`src/rtl/control_sequencer_if.sv`:
```
// Control bundle between the control sequencer (master) and the Mini SRC datapath (slave).
// Signal names match the datapath's existing control inputs.
interface control_sequencer_if #(
  parameter int T_WIDTH = 4
);
  logic               run;
  logic               mem_rdy;
  logic [31:0]        ir;
  logic [4:0]         BusDataSelect;
  logic [3:0]         GP_addr;
  logic               e_PC, e_IR, e_Y, e_Z, e_HI, e_LO, e_MDR, e_MAR, e_GP;
  logic               incPC;
  logic               MDR_read;
  logic [3:0]         ALU_op;
  logic [T_WIDTH-1:0] state;
  logic               halted;
  logic               illegal;

  modport master (
    input  run, mem_rdy, ir,
    output BusDataSelect, GP_addr, e_PC, e_IR, e_Y, e_Z, e_HI, e_LO, e_MDR, e_MAR, e_GP,
           incPC, MDR_read, ALU_op, state, halted, illegal
  );

  modport slave (
    output run, mem_rdy, ir,
    input  BusDataSelect, GP_addr, e_PC, e_IR, e_Y, e_Z, e_HI, e_LO, e_MDR, e_MAR, e_GP,
           incPC, MDR_read, ALU_op, state, halted, illegal
  );
endinterface

```
`src/rtl/control_sequencer.sv`:
```
// Hardwired Moore control unit: fetch (T0-T2) then 3-register ALU execute (T3-T5[,T6]).
// Optional feature: define MULDIV_EN to decode mul/div (T5 writes LO, T6 writes HI).
module control_sequencer #(
  parameter int T_WIDTH  = 4,
  parameter bit MEM_WAIT = 1'b1
) (
  input  logic                clock,
  input  logic                clear,
  control_sequencer_if.master ctl
);

  typedef enum logic [T_WIDTH-1:0] {
    T0   = T_WIDTH'(0),
    T1   = T_WIDTH'(1),
    T2   = T_WIDTH'(2),
    T3   = T_WIDTH'(3),
    T4   = T_WIDTH'(4),
    T5   = T_WIDTH'(5),
    T6   = T_WIDTH'(6),
    HALT = T_WIDTH'(7)
  } state_t;

  localparam logic [4:0] BUS_HI    = 5'b10000;
  localparam logic [4:0] BUS_ZHIGH = 5'b10010;
  localparam logic [4:0] BUS_ZLOW  = 5'b10011;
  localparam logic [4:0] BUS_PC    = 5'b10100;
  localparam logic [4:0] BUS_MDR   = 5'b10101;
  localparam logic [4:0] OP_MUL    = 5'b01111;
  localparam logic [4:0] OP_DIV    = 5'b10000;
  localparam logic [4:0] OP_HALT   = 5'b11010;

  state_t     state_q;
  logic       pc_done;
  logic [4:0] op;
  logic [3:0] ra, rb, rc;
  logic       alu_ok;
  logic [3:0] alu_sel;
  logic       is_muldiv;
  logic       unused_ir;

  // Returns {supported, ALU_op} for an opcode.
  function automatic logic [4:0] alu_decode(input logic [4:0] opc);
    logic [4:0] res;
    res = 5'b0_0000;
    case (opc)
      5'b00000: res = 5'b1_0000;
      5'b00001: res = 5'b1_0001;
      5'b00010: res = 5'b1_0010;
      5'b00011: res = 5'b1_0011;
      5'b00100: res = 5'b1_1010;
      5'b00101: res = 5'b1_1100;
      5'b00110: res = 5'b1_1011;
      5'b00111: res = 5'b1_1000;
      5'b01000: res = 5'b1_1001;
`ifdef MULDIV_EN
      OP_MUL:   res = 5'b1_0110;
      OP_DIV:   res = 5'b1_0111;
`endif
      default:  res = 5'b0_0000;
    endcase
    return res;
  endfunction

  assign op               = ctl.ir[31:27];
  assign ra               = ctl.ir[26:23];
  assign rb               = ctl.ir[22:19];
  assign rc               = ctl.ir[18:15];
  assign {alu_ok, alu_sel} = alu_decode(op);
  assign unused_ir        = ^ctl.ir[14:0];
`ifdef MULDIV_EN
  assign is_muldiv = (op == OP_MUL) || (op == OP_DIV);
`else
  assign is_muldiv = 1'b0;
`endif

  // NOTE: sequential state uses non-blocking assignments so every register samples
  // pre-edge values; blocking here would create order-dependent simulation results.
  always_ff @(posedge clock) begin
    if (clear) begin
      state_q <= T0;
      pc_done <= 1'b0;
    end else begin
      // pc_done marks every T1 cycle after the first, so PC loads once per fetch.
      pc_done <= (state_q == T1);
      case (state_q)
        T0:      if (ctl.run) state_q <= T1;
        T1:      if (!MEM_WAIT || ctl.mem_rdy) state_q <= T2;
        T2:      state_q <= T3;
        T3: begin
          if (op == OP_HALT)  state_q <= HALT;
          else if (alu_ok)    state_q <= T4;
          else                state_q <= T0;
        end
        T4:      state_q <= T5;
        T5:      state_q <= is_muldiv ? T6 : T0;
`ifdef MULDIV_EN
        T6:      state_q <= T0;
`endif
        HALT:    state_q <= HALT;
        default: state_q <= T0;
      endcase
    end
  end

  // NOTE: every output gets a default before the case so no path leaves it unassigned,
  // which would otherwise infer a latch.
  always_comb begin
    ctl.BusDataSelect = BUS_PC;
    ctl.GP_addr       = 4'd0;
    ctl.ALU_op        = 4'b0000;
    ctl.e_PC  = 1'b0; ctl.e_IR  = 1'b0; ctl.e_Y   = 1'b0;
    ctl.e_Z   = 1'b0; ctl.e_HI  = 1'b0; ctl.e_LO  = 1'b0;
    ctl.e_MDR = 1'b0; ctl.e_MAR = 1'b0; ctl.e_GP  = 1'b0;
    ctl.incPC    = 1'b0;
    ctl.MDR_read = 1'b0;
    ctl.illegal  = 1'b0;
    case (state_q)
      T0: begin
        ctl.e_MAR = ctl.run;
        ctl.incPC = ctl.run;
        ctl.e_Z   = ctl.run;
      end
      T1: begin
        ctl.BusDataSelect = BUS_ZLOW;
        ctl.e_PC          = !pc_done;
        ctl.MDR_read      = 1'b1;
        ctl.e_MDR         = 1'b1;
      end
      T2: begin
        ctl.BusDataSelect = BUS_MDR;
        ctl.e_IR          = 1'b1;
      end
      T3: begin
        ctl.BusDataSelect = {1'b0, rb};
        ctl.GP_addr       = rb;
        ctl.e_Y           = 1'b1;
        ctl.illegal       = (op != OP_HALT) && !alu_ok;
      end
      T4: begin
        ctl.BusDataSelect = {1'b0, rc};
        ctl.GP_addr       = rc;
        ctl.ALU_op        = alu_sel;
        ctl.e_Z           = 1'b1;
      end
      T5: begin
        ctl.BusDataSelect = BUS_ZLOW;
        ctl.GP_addr       = ra;
        ctl.e_GP          = !is_muldiv;
        ctl.e_LO          = is_muldiv;
      end
`ifdef MULDIV_EN
      T6: begin
        ctl.BusDataSelect = BUS_ZHIGH;
        ctl.e_HI          = 1'b1;
      end
`endif
      default: ctl.BusDataSelect = BUS_PC;
    endcase
  end

  assign ctl.state  = state_q;
  assign ctl.halted = (state_q == HALT);

endmodule

```
`src/flat_wrapper.sv`:
```
// flat-port wrapper written by rule: the top's interface ports become plain ports
module control_sequencer_flat 
#(
  parameter int T_WIDTH  = 4,
  parameter bit MEM_WAIT = 1'b1
)
  (clock, clear, ctl_run, ctl_mem_rdy, ctl_ir, ctl_BusDataSelect, ctl_GP_addr, ctl_e_PC, ctl_e_IR, ctl_e_Y, ctl_e_Z, ctl_e_HI, ctl_e_LO, ctl_e_MDR, ctl_e_MAR, ctl_e_GP, ctl_incPC, ctl_MDR_read, ctl_ALU_op, ctl_state, ctl_halted, ctl_illegal);
  control_sequencer_if #(.T_WIDTH(T_WIDTH)) ctl_i ();
  input  logic clock;
  input  logic clear;
  input wire logic [$bits(ctl_i.run)-1:0] ctl_run;
  input wire logic [$bits(ctl_i.mem_rdy)-1:0] ctl_mem_rdy;
  input wire logic [$bits(ctl_i.ir)-1:0] ctl_ir;
  output wire logic [$bits(ctl_i.BusDataSelect)-1:0] ctl_BusDataSelect;
  output wire logic [$bits(ctl_i.GP_addr)-1:0] ctl_GP_addr;
  output wire logic [$bits(ctl_i.e_PC)-1:0] ctl_e_PC;
  output wire logic [$bits(ctl_i.e_IR)-1:0] ctl_e_IR;
  output wire logic [$bits(ctl_i.e_Y)-1:0] ctl_e_Y;
  output wire logic [$bits(ctl_i.e_Z)-1:0] ctl_e_Z;
  output wire logic [$bits(ctl_i.e_HI)-1:0] ctl_e_HI;
  output wire logic [$bits(ctl_i.e_LO)-1:0] ctl_e_LO;
  output wire logic [$bits(ctl_i.e_MDR)-1:0] ctl_e_MDR;
  output wire logic [$bits(ctl_i.e_MAR)-1:0] ctl_e_MAR;
  output wire logic [$bits(ctl_i.e_GP)-1:0] ctl_e_GP;
  output wire logic [$bits(ctl_i.incPC)-1:0] ctl_incPC;
  output wire logic [$bits(ctl_i.MDR_read)-1:0] ctl_MDR_read;
  output wire logic [$bits(ctl_i.ALU_op)-1:0] ctl_ALU_op;
  output wire logic [$bits(ctl_i.state)-1:0] ctl_state;
  output wire logic [$bits(ctl_i.halted)-1:0] ctl_halted;
  output wire logic [$bits(ctl_i.illegal)-1:0] ctl_illegal;
  assign ctl_i.run = ctl_run;
  assign ctl_i.mem_rdy = ctl_mem_rdy;
  assign ctl_i.ir = ctl_ir;
  assign ctl_BusDataSelect = ctl_i.BusDataSelect;
  assign ctl_GP_addr = ctl_i.GP_addr;
  assign ctl_e_PC = ctl_i.e_PC;
  assign ctl_e_IR = ctl_i.e_IR;
  assign ctl_e_Y = ctl_i.e_Y;
  assign ctl_e_Z = ctl_i.e_Z;
  assign ctl_e_HI = ctl_i.e_HI;
  assign ctl_e_LO = ctl_i.e_LO;
  assign ctl_e_MDR = ctl_i.e_MDR;
  assign ctl_e_MAR = ctl_i.e_MAR;
  assign ctl_e_GP = ctl_i.e_GP;
  assign ctl_incPC = ctl_i.incPC;
  assign ctl_MDR_read = ctl_i.MDR_read;
  assign ctl_ALU_op = ctl_i.ALU_op;
  assign ctl_state = ctl_i.state;
  assign ctl_halted = ctl_i.halted;
  assign ctl_illegal = ctl_i.illegal;
  control_sequencer #(.T_WIDTH(T_WIDTH), .MEM_WAIT(MEM_WAIT)) u_core (.clock(clock), .clear(clear), .ctl(ctl_i));
endmodule
```
`config.mk`:
```
export PLATFORM = asap7
export DESIGN_NAME = control_sequencer_flat
export DESIGN_NICKNAME = d
export VERILOG_FILES = /design/src/rtl/control_sequencer_if.sv /design/src/rtl/control_sequencer.sv /design/src/flat_wrapper.sv
export SDC_FILE = /design/constraint.sdc
export NUM_CORES = 1
export LEC_CHECK = 0
export BUFFER_PORTS_ARGS = -buffer_cell BUFx2_ASAP7_75t_R
export CAP_MARGIN = 20
export CORE_MARGIN = 1
export CORE_UTILIZATION = 39
export CORNER = BC
export CTS_CLUSTER_DIAMETER = 30
export DETAILED_ROUTE_END_ITERATION = 16
export GPL_TIMING_DRIVEN = 0
export HOLD_SLACK_MARGIN = 12.0
export PLACE_DENSITY = 0.81
export REMOVE_ABC_BUFFERS = 1
export SKIP_CTS_REPAIR_TIMING = 1
export SYNTH_ARGS = -nofsm -noshare
export SYNTH_HDL_FRONTEND = slang
export SYNTH_SLANG_ARGS = --single-unit
```
`constraint.sdc`:
```
# times in ps, capacitances in fF
create_clock -name clock -period 193 [get_ports clock]
set_input_delay 38.6 -clock clock [delete_from_list [all_inputs] [get_ports clock]]
set_output_delay 38.6 -clock clock [all_outputs]
set_load 2 [all_outputs]
```
==> flow_summary.toml, run 1 <==
[pwr]
powerDensity_mw_per_mm2 = 10900
p_leak_nw = 11.0
vdd_drop_max_v = 0.00402

[setup_path]
r2r_start = "u_core.ctl.state[0]$_SDFFE_PP0P_"
crit_fanout = 13
r2r_end = "u_core.ctl.state[1]$_SDFFE_PP0P_"
rrSetupSlack_ps = 52
start_kind = "flop"
required_ps = 154
crit_type = "flop to output pin"
reg2reg_depth = 5
cp-startpoint = "u_core.ctl.state[0]$_SDFFE_PP0P_"
cp-end-kind = "output pin"
slowest_delay_ps = 48
arrival_ps = 173
critPathSlowestCell = "DFFHQNx2"
worstPathCellList = "INVx3 > OR4x1 > NOR2x1 > AND4x2 > BUFx3"

[finish]
synthToLayoutAreaGrowth_pct = 64.1
drive_above_1_share = 0.685
fin_util = 0.684
nNetsFinal = 184
final_common_cell = "BUFx2"
n_antenna_cell = 0
n_fill_cell = 114
layout.cells.non_filler = 180
final_cell_mix = "BUFx2, BUFx3, AND2x2"

[yosys]
syn_inst = 87
syn_area_um2 = 9.10
async_flop_share = 0
synth_seq_cells = 4
synthFlopType = "DFFHQNx1"
ys_seq_area_frac = 0.128
ys_types = 28
yosys_warnings = 1
postSynthAreaPerCell_um2 = 0.105

[routing]
vias_per_cell = 5.79
first_pass_iters = 3
remaining_drc_errors = 0
wirelength_um = 272
wl_per_cell_um = 1.51
via_count = 1042
drt_iter0_markers = 21
antenna_left = 0

[global_route]
grt_pass1_wl_um = 364
grt_max_degree = 16
grt_use_total = 0.0607
overflow = 0
grt_pass1_vias = 909

[clocking]
cts_buffers = 3
cts-root-buf = "BUFx2"
clk_latency_ps = 25
cts_sinks = 4
htreeDepth = 1
cts_tree = "done"
ctsLongestPathBuffers = 2
clk_pin_slew_worst_paths_ps = 7

[min_path]
min_from = "clear"
hp-class = "input pin to flop"
min_delay_path_depth = 3
whs_endpoint = "u_core.ctl.state[0]$_SDFFE_PP0P_"

[place]
gp_congestion = 0.498
dp_slack_ps = -49.8
portBuffers = 47
place_inst = 160
hpwl_um = 195

[job]
drv_cap = 0

[timing]
rsz0062_at_grt = "true"
slew_headroom = 0.890
tightest_slew_ps = 35.2
hold_viol = 0
period_share = 1.10
skew_ps = 0.865
setup_ws_ps = -18.6
fin_crit_ps = 212
slew_violations = 0
fmax_mhz = 4730
setup_violations = 14
holdWs_ps = 35.9

[floorplanning]
ios = 66
row_count = 17
core_um2 = 21.8
die_x_um = 6.83
initial_core_util = 0.417
chipHeight_um = 6.83
dieArea_um2 = 46.6

[run_status]
status = "finished with violations"
violations = "setup timing"
-- state kept, by name, indices dropped and copies added, names as in the netlist --
name and flops:
u_core.ctl.state 3, u_core.pc_done 1
-- final cells by class --
cell class,count,area [um^2],share of cell area
Clock buffer,3,0.219,0.0146
Inverter,9,0.481,0.0322
Multi-Input combinational cell,63,6.81,0.456
Sequential cell,4,1.21,0.0811
Tap cell,34,0.991,0.0664
Tie cell,3,0.131,0.00879
Timing Repair Buffer,64,5.09,0.341
-- Yosys cell counts (all sizes together), types with 3 or more instances --
cell type	count	area (um^2)
BUF	10	0.744
AND2	9	0.787
INV	9	0.452
OA21	8	0.816
AO22	7	0.919
AND3	6	0.525
AO21	4	0.350
DFFHQN	4	1.17
NOR2	4	0.350
OR3	4	0.350
NAND2	3	0.262
-- metal layers --
| layer | routed length (um) | GRT usage | vias up |
|---|---|---|---|
| M1 | - | - | 423 |
| M2 | 91 | 0.119 | 527 |
| M3 | 123 | 0.115 | 73 |
| M4 | 45 | 0.0467 | 19 |
| M5 | 12 | 0.0185 | 0 |
| M6 | 0 | 0 | 0 |
| M7 | 0 | 0 | - |
-- metrics by stage --
step / setup TNS (ps) / total power, mW / cell area [um^2]
after floorplan: -69.2 / 0.0858 / 8.44
after global placement: -316 / 0.116 / 12.9
after detailed placement: -313 / 0.116 / 12.9
after CTS: -863 / 0.149 / 13.1
after global routing: -186 / 0.167 / 14.9
final: -124 / 0.162 / 14.9
-- report_power, final --
group	leakage [nW]	total, mW	switching [mW]	internal [mW]
combinational	10.0	0.0906	0.0407	0.0498
clock	0.130	0.0328	0.0124	0.0204
sequential	0.776	0.0387	0.00347	0.0353
-- how the worst max path moves through the flow --
stage | endpoint | depth (start not counted)
after CTS | ctl_ALU_op[2] | 5
after global routing | ctl_ALU_op[2] | 5
final | ctl_ALU_op[2] | 5
after detailed placement | ctl_ALU_op[2] | 5
after global placement | ctl_ALU_op[2] | 5
after floorplan | ctl_ALU_op[2] | 4
-- logic make-up (layout without fill, tap and decap cells) --
group	count (synthesis)	after routing	synth area share
AO/OA/AOI/OAI	29	29	0.385
XOR/XNOR	1	1	0.0176
buffers and inverters	19	76	0.131
flip-flops	4	4	0.128
other	1	3	0.00481
AND/OR/NAND/NOR	33	33	0.333
-- worst max-delay path: cells and delay by family, from the launching register on --
family | cells | cell delay, ps
simple gates | 3 | 68
flops | 1 | 48
buf+inv | 2 | 30
Power figures use the tool's default switching activity.
==> run 2: changes to the inputs <==
--- a/config.mk
+++ b/config.mk
@@ -5,10 +5,11 @@
 export SDC_FILE = /design/constraint.sdc
 export NUM_CORES = 1
 export LEC_CHECK = 0
+export ABC_AREA = 1
 export BUFFER_PORTS_ARGS = -buffer_cell BUFx2_ASAP7_75t_R
 export CAP_MARGIN = 20
 export CORE_MARGIN = 1
-export CORE_UTILIZATION = 39
+export CORE_UTILIZATION = 41
 export CORNER = BC
 export CTS_CLUSTER_DIAMETER = 30
 export DETAILED_ROUTE_END_ITERATION = 16
==> run 2 against run 1 <==
The run still ends with setup timing unresolved. Combinational power is 91% higher. Critical path type unchanged. Sequential cell count unchanged. Critical path depth did not move. Non-clock buffer count is 1 lower. Final cell count is 6.7% higher. Sequential power up 23%. Routed wire length increased by 4.4%. Core utilization down 1.9 points. Worst setup slack improved by 1.3 ps. Maximum frequency rose by 0.62%. Clock-buffer cell count did not move. Power up 56%.
==> flow_summary.toml, run 2 <==
[setup_path]
crit_fanout = 6
required_ps = 154
start_kind = "flop"
cp-end-kind = "output pin"
crit_type = "flop to output pin"
arrival_ps = 172
reg2reg_depth = 7

[yosys]
postSynthAreaPerCell_um2 = 0.110
synthFlopType = "DFFHQNx1"
synth_top_area_frac = 0.116
yosysTopAreaCell = "NOR2x1"
async_flop_share = 0
ys_top_cells_by_count = "INVx1, NOR2x1, NAND2x1"
yosysMostFrequentCell = "INVx1"
syn_inst = 96
yosys_warnings = 1
yosys-top-cells-area = "NOR2x1, DFFHQNx1, OAI21x1"
ys_types = 26
ys_seq_area_frac = 0.110
syn_area_um2 = 10.6
synth_seq_cells = 4

[place]
place_inst = 172
portBuffers = 47
gp_congestion = 0.504
dp_slack_ps = -25.6
hpwl_um = 222

[finish]
n_antenna_cell = 0
n_fill_cell = 159
final_cell_mix = "BUFx2, BUFx3, INVx1"
synthToLayoutAreaGrowth_pct = 53.7
nNetsFinal = 194
largest_reg_flops = 3
drive_above_1_share = 0.571
layout.cells.non_filler = 192
final_common_cell = "BUFx2"

[timing]
rsz0062_at_grt = "true"
slew_violations = 0
hold_viol = 0
slew_headroom = 0.878
fmax_mhz = 4760
setup_ws_ps = -17.3
skew_ps = 0.909
fin_crit_ps = 210
tightest_slew_ps = 39.1
setup_violations = 18
holdWs_ps = 24.2
period_share = 1.09
finalSetupTns_ps = -193

[global_route]
grt_max_degree = 10
grt_use_total = 0.0616
grt_pass1_wl_um = 407
overflow = 0
grt_pass1_vias = 946

[clocking]
ctsLongestPathBuffers = 2
clk_latency_ps = 25
clk_pin_slew_worst_paths_ps = 7
cts_buffers = 3
cts_tree = "done"
htreeDepth = 1
cts-root-buf = "BUFx2"
cts_sinks = 4

[routing]
via_count = 986
remaining_drc_errors = 0
vias_per_cell = 5.14
antenna_left = 0
wl_per_cell_um = 1.48
first_pass_iters = 2
drt_iter0_markers = 12
wirelength_um = 284

[run_status]
violations = "setup timing"
status = "finished with violations"

[floorplanning]
chipHeight_um = 7.08
initial_core_util = 0.433
dieArea_um2 = 50.1
die_x_um = 7.08
row_count = 18
ios = 66
core_um2 = 24.4

[min_path]
min_delay_path_depth = 2
hp-class = "input pin to flop"

[job]
drv_cap = 0

[pwr]
powerDensity_mw_per_mm2 = 15600
vdd_drop_max_v = 0.00558
total_power_uw = 253
p_leak_nw = 11.1
## run 2: cell types whose count changed in the layout (fill, tap and decap cells not counted), moves of 5 or more
| cell | before | now |
|---|---|---|
| NOR2x2 | 0 | 5 |
| NAND2x1 | 3 | 8 |
| AND2x2 | 9 | 3 |
| AO22x1 | 7 | 0 |
| INVx1 | 6 | 14 |
| OAI21x1 | 0 | 7 |
| NOR2x1 | 4 | 13 |
| OA21x2 | 8 | 1 |
## run 2: final timing paths
kind / slack, ps / endpoint / from
min: 24 / u_core.ctl.state[2]$_SDFFE_PP0P_ / clear
max reg2reg: 33 / u_core.ctl.state[1]$_SDFFE_PP0P_ / u_core.ctl.state[0]$_SDFFE_PP0P_
max: -17 / ctl_GP_addr[3] / u_core.ctl.state[1]$_SDFFE_PP0P_
min reg2reg: 71 / u_core.pc_done$_SDFF_PP0_ / u_core.ctl.state[1]$_SDFFE_PP0P_
## run 2: layer usage
metal / track usage / wire [um] / vias up
M1: - / - / 415
M3: 0.122 / 135 / 61
M2: 0.125 / 100 / 493
M6: 0 / 0 / 0
M4: 0.0301 / 34 / 17
M7: 0 / 0 / -
M5: 0.0247 / 14 / 0
## run 2: kinds of logic after synthesis
| logic type | after synthesis | share of synthesized area |
|---|---|---|
| other | 1 | 0.00414 |
| buffers and inverters | 27 | 0.190 |
| flip-flops | 4 | 0.110 |
| AO/OA/AOI/OAI | 19 | 0.217 |
| AND/OR/NAND/NOR | 45 | 0.479 |
## run 2: final cells by class
| type | instances | area [um^2] | area share |
|---|---|---|---|
| tie | 3 | 0.131 | 0.00808 |
| tap | 36 | 1.05 | 0.0646 |
| inverter | 18 | 0.904 | 0.0557 |
| timing repair buffer | 63 | 5.12 | 0.315 |
| clock buffer | 3 | 0.219 | 0.0135 |
| multi-input combinational | 65 | 7.61 | 0.469 |
| sequential | 4 | 1.21 | 0.0745 |
## run 2: report_power, final
part           internal, mW  total, mW  switching [mW]  leakage [nW]
registers            0.0388     0.0477         0.00888         0.771
logic                0.0839      0.173          0.0887          10.2
clock network        0.0204     0.0328          0.0123         0.130
total                 0.143      0.253           0.110          11.1
## run 2: through the flow
stage | area (um^2) | utilization
4_1_cts | 14.2 | 0.582
3_5_place_dp | 14.0 | 0.573
2_1_floorplan | 9.51 | -
5_1_grt | 16.2 | 0.665
3_3_place_gp | 14.0 | 0.573
6_report | 16.2 | 0.665
## run 2: worst max-delay path: stages, from the launching register on
cell	delay, ps
DFFHQNx2	56
NAND2x2	23
NOR2x1	21
AOI22x1	19
OAI21x1	10
BUFx2	16
==> run 3: changes to the inputs <==
--- a/config.mk
+++ b/config.mk
@@ -21,3 +21,4 @@
 export SYNTH_ARGS = -nofsm -noshare
 export SYNTH_HDL_FRONTEND = slang
 export SYNTH_SLANG_ARGS = --single-unit
+export TNS_END_PERCENT = 5
==> run 3 against run 2 <==
The flow still finishes with violations (setup timing). Clock power hardly changed. First-iteration DRC count shrank 83%. Die area stayed put. Routed wire length decreased by 1.8%. Non-clock buffer count down 4. Hold slack barely moved. Critical path depth unchanged. Register-to-register slack improved by 7 ps. Highest routed layer unchanged. Clock skew is essentially flat. Core utilization decreased by 2.0 points.
==> flow_summary.toml, run 3 (synthesized netlist as in run 2, its figures left out) <==
[routing]
antenna_left = 0
drt_iter0_markers = 2
first_pass_iters = 2
dr_wl_m3_um = 136
via_count = 974
vias_per_cell = 5.18
wl_m2_um = 94
wl_m4_um = 35
wirelength_um = 279
remaining_drc_errors = 0
wl_per_cell_um = 1.48

[setup_path]
required_ps = 154
arrival_ps = 171
cp-end-kind = "output pin"
crit_fanout = 6
crit_type = "flop to output pin"
start_kind = "flop"

[finish]
n_antenna_cell = 0
fin_area_um2 = 15.7
final_cell_mix = "BUFx2, BUFx3, INVx1"
fin_util = 0.645
final_common_cell = "BUFx2"
largest_reg_flops = 3
nNetsFinal = 190
drive_above_1_share = 0.559
synthToLayoutAreaGrowth_pct = 49.0

[floorplanning]
ios = 66
core_um2 = 24.4
initial_core_util = 0.433
chipHeight_um = 7.08
row_count = 18
die_x_um = 7.08
dieArea_um2 = 50.1

[timing]
rsz0062_at_grt = "true"
tightest_slew_ps = 38.9
skew_ps = 0.908
setup_violations = 18
fmax_mhz = 4770
fin_crit_ps = 210
slew_headroom = 0.879
hold_viol = 0
period_share = 1.09
slew_violations = 0
setup_ws_ps = -16.7

[global_route]
overflow = 0
grt_use_total = 0.0616
grt_max_degree = 10
grt_pass1_wl_um = 407
grt_pass1_vias = 946

[pwr]
vdd_drop_max_v = 0.00541
p_leak_nw = 10.5
powerDensity_mw_per_mm2 = 15400

[clocking]
htreeDepth = 1
cts_tree = "done"
clk_pin_slew_worst_paths_ps = 7
ctsLongestPathBuffers = 2
clk_latency_ps = 25
cts_buffers = 3
cts-root-buf = "BUFx2"
cts_sinks = 4

[run_status]
status = "finished with violations"
violations = "setup timing"

[job]
drv_cap = 0

[place]
hpwl_um = 222
dp_slack_ps = -25.6
gp_congestion = 0.504
portBuffers = 47
post_dp_cell_area_um2 = 14.0

[min_path]
hp-class = "input pin to flop"
[run 3: cell count changes in the layout (fill, tap and decap cells not counted), sizes merged]
| cell | previous run | this run |
|---|---|---|
| BUF | 66 | 62 |
[run 3: layout make-up]
class | instances | area [um^2]
Fill cell | 163 | 8.66
Multi-Input combinational cell | 65 | 7.61
Timing Repair Buffer | 59 | 4.62
Sequential cell | 4 | 1.21
Tap cell | 36 | 1.05
Inverter | 18 | 0.904
Clock buffer | 3 | 0.219
Tie cell | 3 | 0.131
[run 3: power breakdown]
group          total [mW]  internal, mW  leakage, nW  switching (mW)
clock              0.0328        0.0204        0.130          0.0123
sequential         0.0477        0.0388        0.771         0.00889
combinational       0.162        0.0757         9.63          0.0865
total               0.243         0.135         10.5           0.108
[run 3: final timing paths]
kind,from,endpoint,slack (ps),cells past startpoint
min reg2reg,u_core.ctl.state[2]$_SDFFE_PP0P_,u_core.ctl.state[1]$_SDFFE_PP0P_,70,3
max reg2reg,u_core.ctl.state[0]$_SDFFE_PP0P_,u_core.ctl.state[0]$_SDFFE_PP0P_,40,6
max,u_core.ctl.state[1]$_SDFFE_PP0P_,ctl_GP_addr[3],-17,5
min,clear,u_core.ctl.state[2]$_SDFFE_PP0P_,24,2
[run 3: critical path, stage by stage, from the launching register on]
cell and delay [ps]:
DFFHQNx2 56, NAND2x2 23, NOR2x1 21, AOI22x1 18, OAI21x1 10, BUFx2 16
[run 3: metrics by stage]
stage          TNS [ps]  total power [mW]  std cells  hold WS, ps
6_report           -195             0.243        188         24.2
2_1_floorplan     -9.18             0.135         89         33.3
4_1_cts            -818             0.211        175         22.7
5_1_grt            -292             0.252        188         24.7
3_5_place_dp       -287             0.179        172         49.1
3_3_place_gp       -258             0.177        172         49.2
[run 3: per-layer routing]
layer / vias to the layer above / GRT usage / part of all wire
M1: 407 / - / -
M2: 489 / 0.125 / 0.34
M3: 61 / 0.122 / 0.49
M4: 17 / 0.0301 / 0.13
M5: 0 / 0.0247 / 0.043
M6: 0 / 0 / 0
M7: - / 0 / 0
